**src/rtl/router_rr_if.sv**
```systemverilog
// Flit bundle of router_rr: per-input and per-output flit channels plus
// the combinational routing-table lookup.
interface router_rr_if #(
    parameter int NPORTS     = 5,
    parameter int ADDR_SZ    = 4,
    parameter int PAYLOAD_SZ = 8,
    parameter int BITS_DIR   = 3
);
    localparam int FW = PAYLOAD_SZ + ADDR_SZ;

    logic [NPORTS-1:0]    in_valid;
    logic [NPORTS*FW-1:0] in_data;
    logic [NPORTS-1:0]    in_busy;
    logic [NPORTS-1:0]    out_valid;
    logic [NPORTS*FW-1:0] out_data;
    logic [NPORTS-1:0]    out_busy;
    logic [ADDR_SZ-1:0]   table_addr;
    logic [BITS_DIR-1:0]  table_data;

    modport master (
        output in_valid, in_data, out_busy, table_data,
        input  in_busy, out_valid, out_data, table_addr
    );

    modport slave (
        input  in_valid, in_data, out_busy, table_data,
        output in_busy, out_valid, out_data, table_addr
    );
endinterface

```
**src/rtl/router_rr.sv**
```systemverilog
// Round-robin mesh router core: one FIFO per input, one head routed per cycle
// into a per-output register, with a windowed accept/drop monitor.
module router_rr #(
    parameter int ROUTERID    = -1,
    parameter int NPORTS      = 5,
    parameter int ADDR_SZ     = 4,
    parameter int PAYLOAD_SZ  = 8,
    parameter int FIFO_DEPTH  = 4,
    parameter int BITS_DIR    = 3,
    parameter int SAMPLE_LOG2 = 10,
    parameter int CNT_W       = 20
) (
    input  logic             clk,
    input  logic             reset,
    router_rr_if.slave       bus,
    output logic [CNT_W-1:0] flit_counter,
    output logic [CNT_W-1:0] drop_counter
);
    localparam int FW = PAYLOAD_SZ + ADDR_SZ;
    localparam int PW = $clog2(NPORTS);
    localparam int AW = $clog2(FIFO_DEPTH);
    localparam int CW = AW + 1;

    logic [FW-1:0]          mem    [NPORTS][FIFO_DEPTH];
    logic [AW-1:0]          wr_ptr [NPORTS];
    logic [AW-1:0]          rd_ptr [NPORTS];
    logic [CW-1:0]          count  [NPORTS];
    logic [NPORTS-1:0]      full, nonempty, free, wr_en, pop;
    logic [PW-1:0]          rr_ptr, sel;
    logic                   any, drop, grant, free_dst;
    logic [FW-1:0]          head;
    logic [SAMPLE_LOG2-1:0] win;
    logic [CNT_W-1:0]       run_acc, run_dr, acc;

    function automatic logic [CNT_W-1:0] sat_add(input logic [CNT_W-1:0] a,
                                                 input logic [CNT_W-1:0] b);
        logic [CNT_W:0] s;
        s = {1'b0, a} + {1'b0, b};
        return s[CNT_W] ? '1 : s[CNT_W-1:0];
    endfunction

    // Input stage: busy comes only from registered occupancy, so a pop never frees a slot early
    always_comb begin
        for (int i = 0; i < NPORTS; i++) begin
            full[i]     = (count[i] == CW'(FIFO_DEPTH));
            nonempty[i] = (count[i] != '0);
            free[i]     = ~bus.out_valid[i] | ~bus.out_busy[i];
        end
        wr_en = bus.in_valid & ~full;
    end

    assign bus.in_busy = full;

    always_ff @(posedge clk) begin
        for (int i = 0; i < NPORTS; i++)
            if (wr_en[i]) mem[i][wr_ptr[i]] <= bus.in_data[i*FW +: FW];
    end

    // Arbiter stage: pick the first non-empty head from rr_ptr and route it
    always_comb begin
        int idx;
        any = 1'b0;
        sel = '0;
        idx = 0;
        for (int k = 0; k < NPORTS; k++) begin
            idx = (int'(rr_ptr) + k) % NPORTS;
            if (!any && nonempty[idx]) begin
                any = 1'b1;
                sel = PW'(idx);
            end
        end
        head           = mem[sel][rd_ptr[sel]];
        bus.table_addr = any ? head[ADDR_SZ-1:0] : '0;
        drop           = any && (int'(bus.table_data) >= NPORTS);
        free_dst       = 1'b0;
        for (int j = 0; j < NPORTS; j++)
            if (int'(bus.table_data) == j) free_dst = free[j];
        grant = any && !drop && free_dst;
        pop   = '0;
        if (drop || grant) pop[sel] = 1'b1;
    end

    always_ff @(posedge clk) begin
        if (reset) begin
            for (int i = 0; i < NPORTS; i++) begin
                wr_ptr[i] <= '0;
                rd_ptr[i] <= '0;
                count[i]  <= '0;
            end
            rr_ptr <= '0;
        end else begin
            for (int i = 0; i < NPORTS; i++) begin
                if (wr_en[i]) wr_ptr[i] <= wr_ptr[i] + AW'(1);
                if (pop[i])   rd_ptr[i] <= rd_ptr[i] + AW'(1);
                count[i] <= count[i] + CW'(wr_en[i]) - CW'(pop[i]);
            end
            // Advance past sel even on a stall so a blocked head cannot starve others
            if (any) rr_ptr <= (sel == PW'(NPORTS-1)) ? '0 : sel + PW'(1);
        end
    end

    // Output stage: one register per output, held while downstream is busy
    always_ff @(posedge clk) begin
        if (reset) begin
            bus.out_valid <= '0;
            bus.out_data  <= '0;
        end else begin
            for (int j = 0; j < NPORTS; j++) begin
                if (grant && int'(bus.table_data) == j) begin
                    bus.out_valid[j]          <= 1'b1;
                    bus.out_data[j*FW +: FW] <= head;
                end else if (bus.out_valid[j] && !bus.out_busy[j]) begin
                    bus.out_valid[j] <= 1'b0;
                end
            end
        end
    end

    // Monitor stage: terminal-cycle events land in the published window
    assign acc = CNT_W'($countones(wr_en));

    always_ff @(posedge clk) begin
        if (reset) begin
            win          <= '0;
            run_acc      <= '0;
            run_dr       <= '0;
            flit_counter <= '0;
            drop_counter <= '0;
        end else begin
            win <= win + SAMPLE_LOG2'(1);
            if (&win) begin
                flit_counter <= sat_add(run_acc, acc);
                drop_counter <= sat_add(run_dr, CNT_W'(drop));
                run_acc      <= '0;
                run_dr       <= '0;
            end else begin
                run_acc <= sat_add(run_acc, acc);
                run_dr  <= sat_add(run_dr, CNT_W'(drop));
            end
        end
    end
endmodule

```
**src/flat_wrapper.sv**
```systemverilog
// flat-port wrapper written by rule: the top's interface ports become plain ports
module router_rr_flat 
#(
    parameter int ROUTERID    = -1,
    parameter int NPORTS      = 5,
    parameter int ADDR_SZ     = 4,
    parameter int PAYLOAD_SZ  = 8,
    parameter int FIFO_DEPTH  = 4,
    parameter int BITS_DIR    = 3,
    parameter int SAMPLE_LOG2 = 10,
    parameter int CNT_W       = 20
)
  (clk, reset, flit_counter, drop_counter, bus_in_valid, bus_in_data, bus_out_busy, bus_table_data, bus_in_busy, bus_out_valid, bus_out_data, bus_table_addr);
  router_rr_if #(.NPORTS(NPORTS), .ADDR_SZ(ADDR_SZ), .PAYLOAD_SZ(PAYLOAD_SZ), .BITS_DIR(BITS_DIR)) bus_i ();
  input  logic clk;
  input  logic reset;
  output logic [CNT_W-1:0] flit_counter;
  output logic [CNT_W-1:0] drop_counter;
  input wire logic [$bits(bus_i.in_valid)-1:0] bus_in_valid;
  input wire logic [$bits(bus_i.in_data)-1:0] bus_in_data;
  input wire logic [$bits(bus_i.out_busy)-1:0] bus_out_busy;
  input wire logic [$bits(bus_i.table_data)-1:0] bus_table_data;
  output wire logic [$bits(bus_i.in_busy)-1:0] bus_in_busy;
  output wire logic [$bits(bus_i.out_valid)-1:0] bus_out_valid;
  output wire logic [$bits(bus_i.out_data)-1:0] bus_out_data;
  output wire logic [$bits(bus_i.table_addr)-1:0] bus_table_addr;
  assign bus_i.in_valid = bus_in_valid;
  assign bus_i.in_data = bus_in_data;
  assign bus_i.out_busy = bus_out_busy;
  assign bus_i.table_data = bus_table_data;
  assign bus_in_busy = bus_i.in_busy;
  assign bus_out_valid = bus_i.out_valid;
  assign bus_out_data = bus_i.out_data;
  assign bus_table_addr = bus_i.table_addr;
  router_rr #(.ROUTERID(ROUTERID), .NPORTS(NPORTS), .ADDR_SZ(ADDR_SZ), .PAYLOAD_SZ(PAYLOAD_SZ), .FIFO_DEPTH(FIFO_DEPTH), .BITS_DIR(BITS_DIR), .SAMPLE_LOG2(SAMPLE_LOG2), .CNT_W(CNT_W)) u_core (.clk(clk), .reset(reset), .bus(bus_i), .flit_counter(flit_counter), .drop_counter(drop_counter));
endmodule
```
**config.mk**
```make
export PLATFORM = ihp-sg13g2
export DESIGN_NAME = router_rr_flat
export DESIGN_NICKNAME = d
export VERILOG_FILES = /design/src/rtl/router_rr_if.sv /design/src/rtl/router_rr.sv /design/src/flat_wrapper.sv
export SDC_FILE = /design/constraint.sdc
export NUM_CORES = 1
export LEC_CHECK = 0
export ABC_CLOCK_PERIOD_IN_PS = 6530
export BUFFER_PORTS_ARGS = -buffer_cell sg13g2_buf_1
export CORE_MARGIN = 22
export CORE_UTILIZATION = 35
export DETAILED_ROUTE_END_ITERATION = 16
export REMOVE_ABC_BUFFERS = 1
export SYNTH_ARGS = -nofsm -noshare
export SYNTH_HDL_FRONTEND = slang
export SYNTH_SLANG_ARGS = --single-unit
```
**constraint.sdc**
```tcl
create_clock -name clk -period 6.53 [get_ports clk]
set_clock_uncertainty 0.1 [all_clocks]
set_input_delay 0.3265 -clock clk [delete_from_list [all_inputs] [get_ports clk]]
set_output_delay 0.3265 -clock clk [all_outputs]
set_load 0.02 [all_outputs]
```
==> reports/qor.csv, run 1 <==
metric,value,unit
DPL Wire Length,63.68,mm
cts hold-fix bufs,0,
initial antenna violation count,3,
Final Core Density,40.87,%
max-fanout violation count,0,
Via density,5.957,
Initial Util,35.36,%
# rows,88,
clock latency on the worst-skew pair,300,ps
Post-CTS Setup Bufs,0,
Arrival @ worst endpoint,4030,ps
WL/cell,32.89,microns
GRT overflow,0,
Max Cap Violations,0,
worst setup margin,2070,ps
share of the synthesized area in the top cell type,53.83,%
Seq pwr share,41.7,%
WHS Path Cells,3,
routed via count,14660,
Setup WS pre-CTS,2454,ps
most frequent cells in the layout,"dfrbpq_1, tiehi, buf_1",
status,completed,
post_cts resized,0,
H-tree depth,3,
area of the multi-input gates,0.01580,sq mm
hold_ws,154.3,ps
ant diodes,0,
Worst slew margin,52.20,%
ys flop type,dfrbpq_1,
synth warn,7,
Final Critical Period,4460,ps
Logic pwr share,39.9,%
net switching power,3.502,mW
r2r worst-path depth,17,
Iter 0 DRT Violations,599,
Total GRT Usage,7.226,%
CTS tree,built,
synth top area cells,"dfrbpq_1, mux2_1, mux4_1, nor2_1, o21ai_1",
largest net degree at the start of global routing,9,
critical path launch point type,flip-flop,
hold violation count in the final report,0,
mapped cell area,0.03941,sq mm
I/O pin cnt,189,
core box area,0.1114,sq mm
tap cells,0,
average size of a mapped cell,21.05,sq um
Slew @ Worst Pin,1198,ps
CTS buffer count,64,
GPL Wtd Cong,0.5376,
Unique masters post-synth,39,
Final Setup Violations,0,
layout cell share with drive strength beyond 1,5.120,%
clock power share,18.4,%
"Seq/Total Area, Yosys",53.83,%
P_leak,4389,nW
final period utilization,68.30,%
vias in the first global route,15627,
flip-flop and latch area,0.02121,sq mm
#FFs+latches synth,433,
"area leader, netlist",dfrbpq_1,
CP Max Fanout,8,
CTS sink count,433,
pwr/cell area,270.6,mW/mm^2
peak supply drop,5.401,mV
Port-buffer cells,188,
Clock Pin Slew Worst Setup and Hold Paths,30,ps
Max Clock Freq,224.2,MHz
Die Ht,379.5,microns
Routed Antenna Nets,0,
die area,0.1441,sq mm
Filler cells,6608,
Crit. End Element,primary output,
# nets final,2535,
Max Transition Viols Final,0,
cell count after synthesis,1872,
RSZ-0062 raised after global routing,no,
Root Buffer,buf_16,
Setup Crit Path Kind,flip-flop to primary output,
Internal,8.821,mW
Sw Share,28.41,%
"Cell Area, Placed",0.04255,sq mm
Required @ worst endpoint,6100,ps
CTS Buffer Depth,3,
worst hold path class,primary input to flip-flop,
Residual DRC,0,
area grow syn2layout,15.60,%
die width,379.5,microns
Total Wirelength,80.94,mm
first-pass detailed-route iteration total,5,
cell area after layout,0.04555,sq mm
first-pass GRT wire length,119.6,mm
[worst max-delay path, cell delays in order, from the launching register on]
cell and delay [ps]:
dfrbpq_1 180, buf_1 150, buf_1 180, buf_1 190, nand3b_1 190, nand2b_1 210, nand2_1 100, o21ai_1 110
and3_1 150, a221oi_1 380, buf_1 350, buf_1 250, buf_1 320, mux4_1 310, mux4_1 270, a21oi_2 190
nor2_1 70, buf_1 130
[area by class of cell]
| class | instances | share of cell area (%) |
|---|---|---|
| Sequential cell | 433 | 46.56 |
| Multi-Input combinational cell | 1189 | 34.69 |
| Tie cell | 433 | 6.898 |
| Clock buffer | 66 | 6.572 |
| Timing Repair Buffer | 305 | 4.859 |
| Inverter | 34 | 0.4063 |
| Clock inverter | 1 | 0.01195 |
[through the flow]
step	total power [mW]	cells	TNS [ps]
finish	12.33	2461	0
global route	12.90	2461	0
CTS	12.38	2461	0
global placement	9.994	2394	0
detailed placement	10.11	2394	0
floorplan	9.250	2089	-5384
[logic make-up (layout without fill, tap and decap cells)]
logic type	count (synthesis)	after routing	share of synthesized area, %
xor+xnor	70	70	2.579
other cells	1	433	0.01842
buf+inv	249	406	6.050
mux	339	339	19.33
simple gates	514	514	11.74
compound gates	266	266	6.459
flops	433	433	53.83
[cell usage after synthesis, types with 15 or more instances]
library cell and number:
a21oi_1 107, and2_1 28, buf_1 125, buf_2 39, buf_4 34, buf_8 15, dfrbpq_1 433, inv_1 34
mux2_1 262, mux4_1 73, nand2_1 70, nand2b_1 19, nand3_1 49, nand4_1 25, nor2_1 159, nor2_2 41
nor2b_1 24, nor3_1 32, o21ai_1 123, xnor2_1 55, xor2_1 15
[registers in the layout (all words and copies together) (netlist names), 10 cells and up]
register / cells
u_core.rd_ptr: 10
u_core.win: 10
u_core.drop_counter: 20
u_core.bus.out_data: 60
u_core.wr_ptr: 10
u_core.run_acc: 20
u_core.mem: 240
u_core.run_dr: 20
u_core.count: 15
u_core.flit_counter: 20
[metal layers]
| metal | up-vias | GRT usage [%] | wire, microns |
|---|---|---|---|
| Metal5 | - | 0 | 46 |
| Metal2 | 6718 | 16.65 | 40540 |
| Metal4 | 10 | 0.2263 | 1553 |
| Metal3 | 254 | 12.43 | 38800 |
| Metal1 | 7678 | - | - |
[worst paths after layout]
path	from	slack [ps]	to
worst max-delay path	u_core.rr_ptr[1]	2070	bus_table_addr[1]
worst min register to register	u_core.flit_counter[16]	190	u_core.flit_counter[16]
worst max register to register	u_core.rr_ptr[1]	2460	u_core.bus.out_data[21]
worst min-delay path	bus_out_busy[1]	150	u_core.bus.out_valid[1]
[power by group through the flow]
stage | Combinational (mW) | Sequential [mW] | Clock (mW)
after global placement | 4.85 | 5.14 | 0
after floorplan | 4.18 | 5.07 | 0
after global routing | 5.32 | 5.21 | 2.37
final | 4.92 | 5.14 | 2.26
after CTS | 4.95 | 5.15 | 2.28
after detailed placement | 4.94 | 5.18 | 0
(Power assumes the default switching activity.)
==> run 2: changes to the inputs <==
- ABC_CLOCK_PERIOD_IN_PS: 6530 -> 4300
- clock period: 6.53 -> 4.3 ns (I/O delays scaled with it)
==> run 2 against run 1 <==
  * Sequential power increased by 52%
  * Sequential cell count unchanged
  * First-iteration DRC count increased by 0.17%
  * Design area increased by 0.41%
  * Largest power group unchanged
  * Die area unchanged
  * Non-clock buffer count increased by 18
  * Critical path type unchanged
  * Count of clock-buffer cells in the layout unchanged
==> reports/qor.csv, run 2 (synthesis results as in run 1) <==
metric,value,unit
status,completed,
CP Depth,18,
Sw Share,28.23,%
Placed Cells,2400,
Max Cap Violations,0,
routed via count,14617,
CTS sink count,433,
die width,379.5,microns
clock power share,18.2,%
WL/cell,32.63,microns
ant diodes,0,
CTS tree,built,
Crit path largest cell delay,320,ps
setup TNS,0,ps
hold violation count in the final report,0,
Setup Crit Path Kind,flip-flop to primary output,
tap cells,0,
net switching power,5.305,mW
Required @ worst endpoint,3980,ps
Total Wirelength,80.89,mm
Initial Util,35.36,%
r2r worst-path depth,18,
Max Clock Freq,255.5,MHz
Port-buffer cells,188,
max-fanout violation count,0,
GRT overflow,0,
area of the multi-input gates,0.01580,sq mm
WL Metal2,40.60,mm
worst path cell trace,buf_1 > buf_1 > buf_1 > nor2b_2 > a21oi_1 > o21ai_1 > o21ai_1 > and3_1 > a221oi_1 > buf_2 > buf_2 > buf_1 > buf_1 > mux4_1 > mux4_1 > a21oi_2 > nor2_1 > buf_1,
initial antenna violation count,0,
Residual DRC,0,
Routed Antenna Nets,0,
GPL Wtd Cong,0.5221,
area grow syn2layout,16.08,%
Internal,13.48,mW
Die Ht,379.5,microns
die area,0.1441,sq mm
WHS Path Cells,3,
# rows,88,
pwr/cell area,410.8,mW/mm^2
Worst slew margin,60.72,%
Slew @ Worst Pin,984.9,ps
Via density,5.896,
worst hold path class,primary input to flip-flop,
CP Max Fanout,8,
I/O pin cnt,189,
P_leak,4383,nW
DPL Wire Length,63.72,mm
largest net degree at the start of global routing,9,
Worst Path Buf+Inv,8,
CP top delay family,buffers and inverters,
most frequent CP cell,buf_1,
hold_ws,49.75,ps
Root Buffer,buf_16,
RSZ-0062 raised after global routing,no,
Final Critical Period,3914,ps
final period utilization,91.02,%
max reg flops,240,
Arrival @ worst endpoint,3600,ps
H-tree depth,3,
flip-flop and latch area,0.02121,sq mm
CTS buffer count,64,
most frequent cells in the layout,"dfrbpq_1, tiehi, buf_1",
vias in the first global route,15405,
peak supply drop,13.93,mV
clock latency on the worst-skew pair,290,ps
Filler cells,6578,
first-pass GRT wire length,118.7,mm
Seq pwr share,41.5,%
# nets final,2553,
critical path launch point type,flip-flop,
Final Setup Violations,0,
Iter 0 DRT Violations,600,
CTS Buffer Depth,3,
post_cts resized,0,
Final Non-Filler Cells,2479,
routed wl Metal4,1.363,mm
Total GRT Usage,7.188,%
Crit. End Element,primary output,
Logic pwr share,40.2,%
Worst path slowest cell,buf_1,
Metal3 wire length,38.92,mm
Max Transition Viols Final,0,
first-pass detailed-route iteration total,4,
total power,18.79,mW
Clock Pin Slew Worst Setup and Hold Paths,30,ps
core box area,0.1114,sq mm
layout cell share with drive strength beyond 1,5.325,%
## run 2: cell count changes in the layout (fill, tap and decap cells not counted), sizes merged
cell         previous run  this run
buf                   371       386
dlygate4sd3             0         3
## run 2: per-layer routing
layer	vias to the layer above	share of wire [%]	GRT usage, %
Metal2	6681	50	16.65
Metal5	-	0	0
Metal3	230	48	12.40
Metal1	7706	-	-
Metal4	0	1.7	0.09405
## run 2: path summary, 6_finish.rpt
kind                            from                       to  slack (ps)
max                 u_core.rr_ptr[0]        bus_table_addr[2]         390
min                  bus_out_busy[4]  u_core.bus.out_valid[4]          50
max reg2reg         u_core.rr_ptr[0]  u_core.bus.out_data[18]         790
min reg2reg  u_core.flit_counter[16]  u_core.flit_counter[16]         190
## run 2: per-stage QoR
stage	cell area (sq um)	setup slack (ps)	util, %
2_1_floorplan	40340	-2381	-
3_3_place_gp	42610	672.7	38.23
3_5_place_dp	42610	529.7	38.23
4_1_cts	45640	171.4	40.95
5_1_grt	45740	82.11	41.04
6_report	45740	386.3	41.04
## run 2: power by group through the flow
stage | sequential (mW) | combinational, mW | clock [mW]
global route | 7.91 | 8.17 | 3.59
floorplan | 7.65 | 4.96 | 0
finish | 7.81 | 7.56 | 3.43
CTS | 7.82 | 7.54 | 3.46
detailed placement | 7.86 | 7.51 | 0
global placement | 7.82 | 7.38 | 0
## run 2: layout make-up
cell class / count / share of cell area, %
clock buffers: 66 / 6.545
clock inverters: 1 / 0.01190
inverters: 34 / 0.4046
multi-input cells: 1189 / 34.54
flip-flops and latches: 433 / 46.37
tie cells: 433 / 6.870
repair buffers: 323 / 5.252
## run 2: what timing repair did
action | CTS | global route
endpoints found under the setup margin | 0 | 4
hold buffers | 2 | 1
setup buffers | 0 | 9
endpoints found under the hold margin | 2 | 3
## run 2: worst register-to-register path, stage delays in order, from the launching register on
cell	delay, ps
dfrbpq_1	240
buf_1	170
buf_1	180
buf_1	190
nor2b_2	190
a21oi_1	90
o21ai_1	180
o21ai_1	120
and3_1	160
a221oi_1	170
buf_2	130
buf_2	160
buf_4	190
buf_1	260
mux4_1	290
mux4_1	230
mux2_2	220
nor2_2	90
nor2_2	40
==> run 3: changes to the inputs <==
- CORE_UTILIZATION: 35 -> 50
- PLACE_DENSITY: default -> 0.71
- RECOVER_POWER: default -> 25
==> run 3 against run 2 <==
  * Routed wire length is 6.9% lower
  * Clock power hardly changed
  * Maximum frequency is 2.8% lower
  * Sequential cell count stayed put
  * Die area is 27% lower
  * Critical path type unchanged
  * First-iteration DRC count is 3.0% higher
  * Critical path depth is 3 lower
  * Global-route usage is 2.0 points higher
  * Critical endpoint is now bus_table_addr[1]
==> reports/qor.csv, run 3 (synthesis results as in run 1) <==
metric,value,unit
status,completed,
CTS tree,built,
# nets final,2542,
most frequent cells in the layout,"dfrbpq_1, tiehi, buf_1",
Clock Pin Slew Worst Setup and Hold Paths,30,ps
critical path launch point type,flip-flop,
CTS Buffer Depth,3,
clock latency on the worst-skew pair,290,ps
tap cells,0,
total power,18.63,mW
Residual DRC,0,
WL/cell,30.51,microns
first-pass GRT wire length,113.5,mm
Setup WS pre-CTS,494.1,ps
Iter 0 DRT Violations,618,
cts hold-fix bufs,0,
Setup Crit Path Kind,flip-flop to primary output,
Placed Cells,2399,
routed via count,14795,
CP top delay family,buffers and inverters,
pwr/cell area,408.6,mW/mm^2
worst hold path class,primary input to flip-flop,
hold_ws,54.12,ps
H-tree depth,3,
Worst path slowest cell,nand3_1,
FF-to-FF Start,u_core.rr_ptr[2],
Final Setup Violations,0,
Die Ht,324.7,microns
max-fanout violation count,0,
Crit. End Element,primary output,
final period utilization,93.63,%
I/O pin cnt,189,
worst setup margin,274.0,ps
Final Non-Filler Cells,2468,
worst path cell trace,buf_1 > inv_1 > buf_1 > nand3_1 > a221oi_1 > nor4_2 > a22oi_1 > buf_1 > buf_2 > buf_1 > mux4_1 > mux4_1 > a21oi_2 > nor2_1 > buf_1,
Via density,5.995,
Arrival @ worst endpoint,3710,ps
P_leak,2333,nW
min-delay src,bus_in_data[14],
die width,324.7,microns
Routed Antenna Nets,0,
Root Buffer,buf_16,
Initial Util,50.25,%
Total Wirelength,75.31,mm
Worst slew margin,61.92,%
setup TNS,0,ps
Max Transition Viols Final,0,
hold violation count in the final report,0,
peak supply drop,9.447,mV
Internal,13.41,mW
max reg flops,240,
Final Critical Period,4026,ps
Required @ worst endpoint,3980,ps
Max Cap Violations,0,
Port-buffer cells,188,
DPL Wire Length,58.46,mm
largest net degree at the start of global routing,9,
Total GRT Usage,9.162,%
vias in the first global route,15544,
area grow syn2layout,15.74,%
die area,0.1055,sq mm
most frequent CP cell,buf_1,
CP Launch Point,u_core.rr_ptr[1],
CTS buffer count,64,
ant diodes,0,
clock power share,18.3,%
Slew @ Worst Pin,954.8,ps
Seq pwr share,41.8,%
GPL Wtd Cong,0.5465,
core box area,0.07841,sq mm
Crit path largest cell delay,310,ps
net switching power,5.224,mW
Max Clock Freq,248.4,MHz
initial antenna violation count,0,
Logic pwr share,39.9,%
GRT overflow,0,
CP Max Fanout,8,
layout cell share with drive strength beyond 1,5.186,%
first-pass detailed-route iteration total,5,
Sw Share,28.03,%
# rows,74,
Worst Path Buf+Inv,7,
CTS sink count,433,
## run 3: cell count changes in the layout (fill, tap and decap cells not counted)
| cell | previous run | this run |
|---|---|---|
| buf_1 | 314 | 310 |
| buf_2 | 4 | 2 |
| buf_4 | 1 | 0 |
| buf_8 | 1 | 0 |
| dlygate4sd3_1 | 3 | 0 |
## run 3: timing repair
action / in CTS / in global routing
setup endpoints to repair: 0 / 2
resized for setup: 0 / 2
setup buffers: 0 / 2
## run 3: final cells by class
| cell class | instances | area (sq um) |
|---|---|---|
| fillers | 3945 | 32800 |
| flip-flops and latches | 433 | 21210 |
| multi-input cells | 1189 | 15800 |
| tie cells | 433 | 3143 |
| clock buffers | 66 | 2994 |
| repair buffers | 312 | 2268 |
| inverters | 34 | 185.1 |
| clock inverters | 1 | 5.443 |
## run 3: power by group through the flow
stage / registers, mW / logic (mW) / clock network [mW]
after global routing: 7.88 / 8.01 / 3.58
after CTS: 7.79 / 7.46 / 3.44
final: 7.78 / 7.44 / 3.41
after floorplan: 7.65 / 4.96 / 0
after detailed placement: 7.83 / 7.44 / 0
after global placement: 7.79 / 7.32 / 0
## run 3: worst paths after layout
check,end,slack [ps],cells past startpoint
min,u_core.mem[1][26],50,2
min reg2reg,u_core.flit_counter[16],200,2
max reg2reg,u_core.bus.out_data[33],530,17
max,bus_table_addr[1],270,15
## run 3: through the flow
step | instance area [sq um] | utilization [%]
2_1_floorplan | 40340 | -
3_3_place_gp | 42590 | 54.32
3_5_place_dp | 42590 | 54.32
4_1_cts | 45590 | 58.14
5_1_grt | 45610 | 58.17
6_report | 45610 | 58.17
## run 3: layer usage
layer	global-route usage, %	up-vias	wire length, microns
Metal5	0	-	30
Metal1	-	7688	-
Metal4	0.1570	9	1798
Metal3	15.56	284	35310
Metal2	21.51	6814	38170
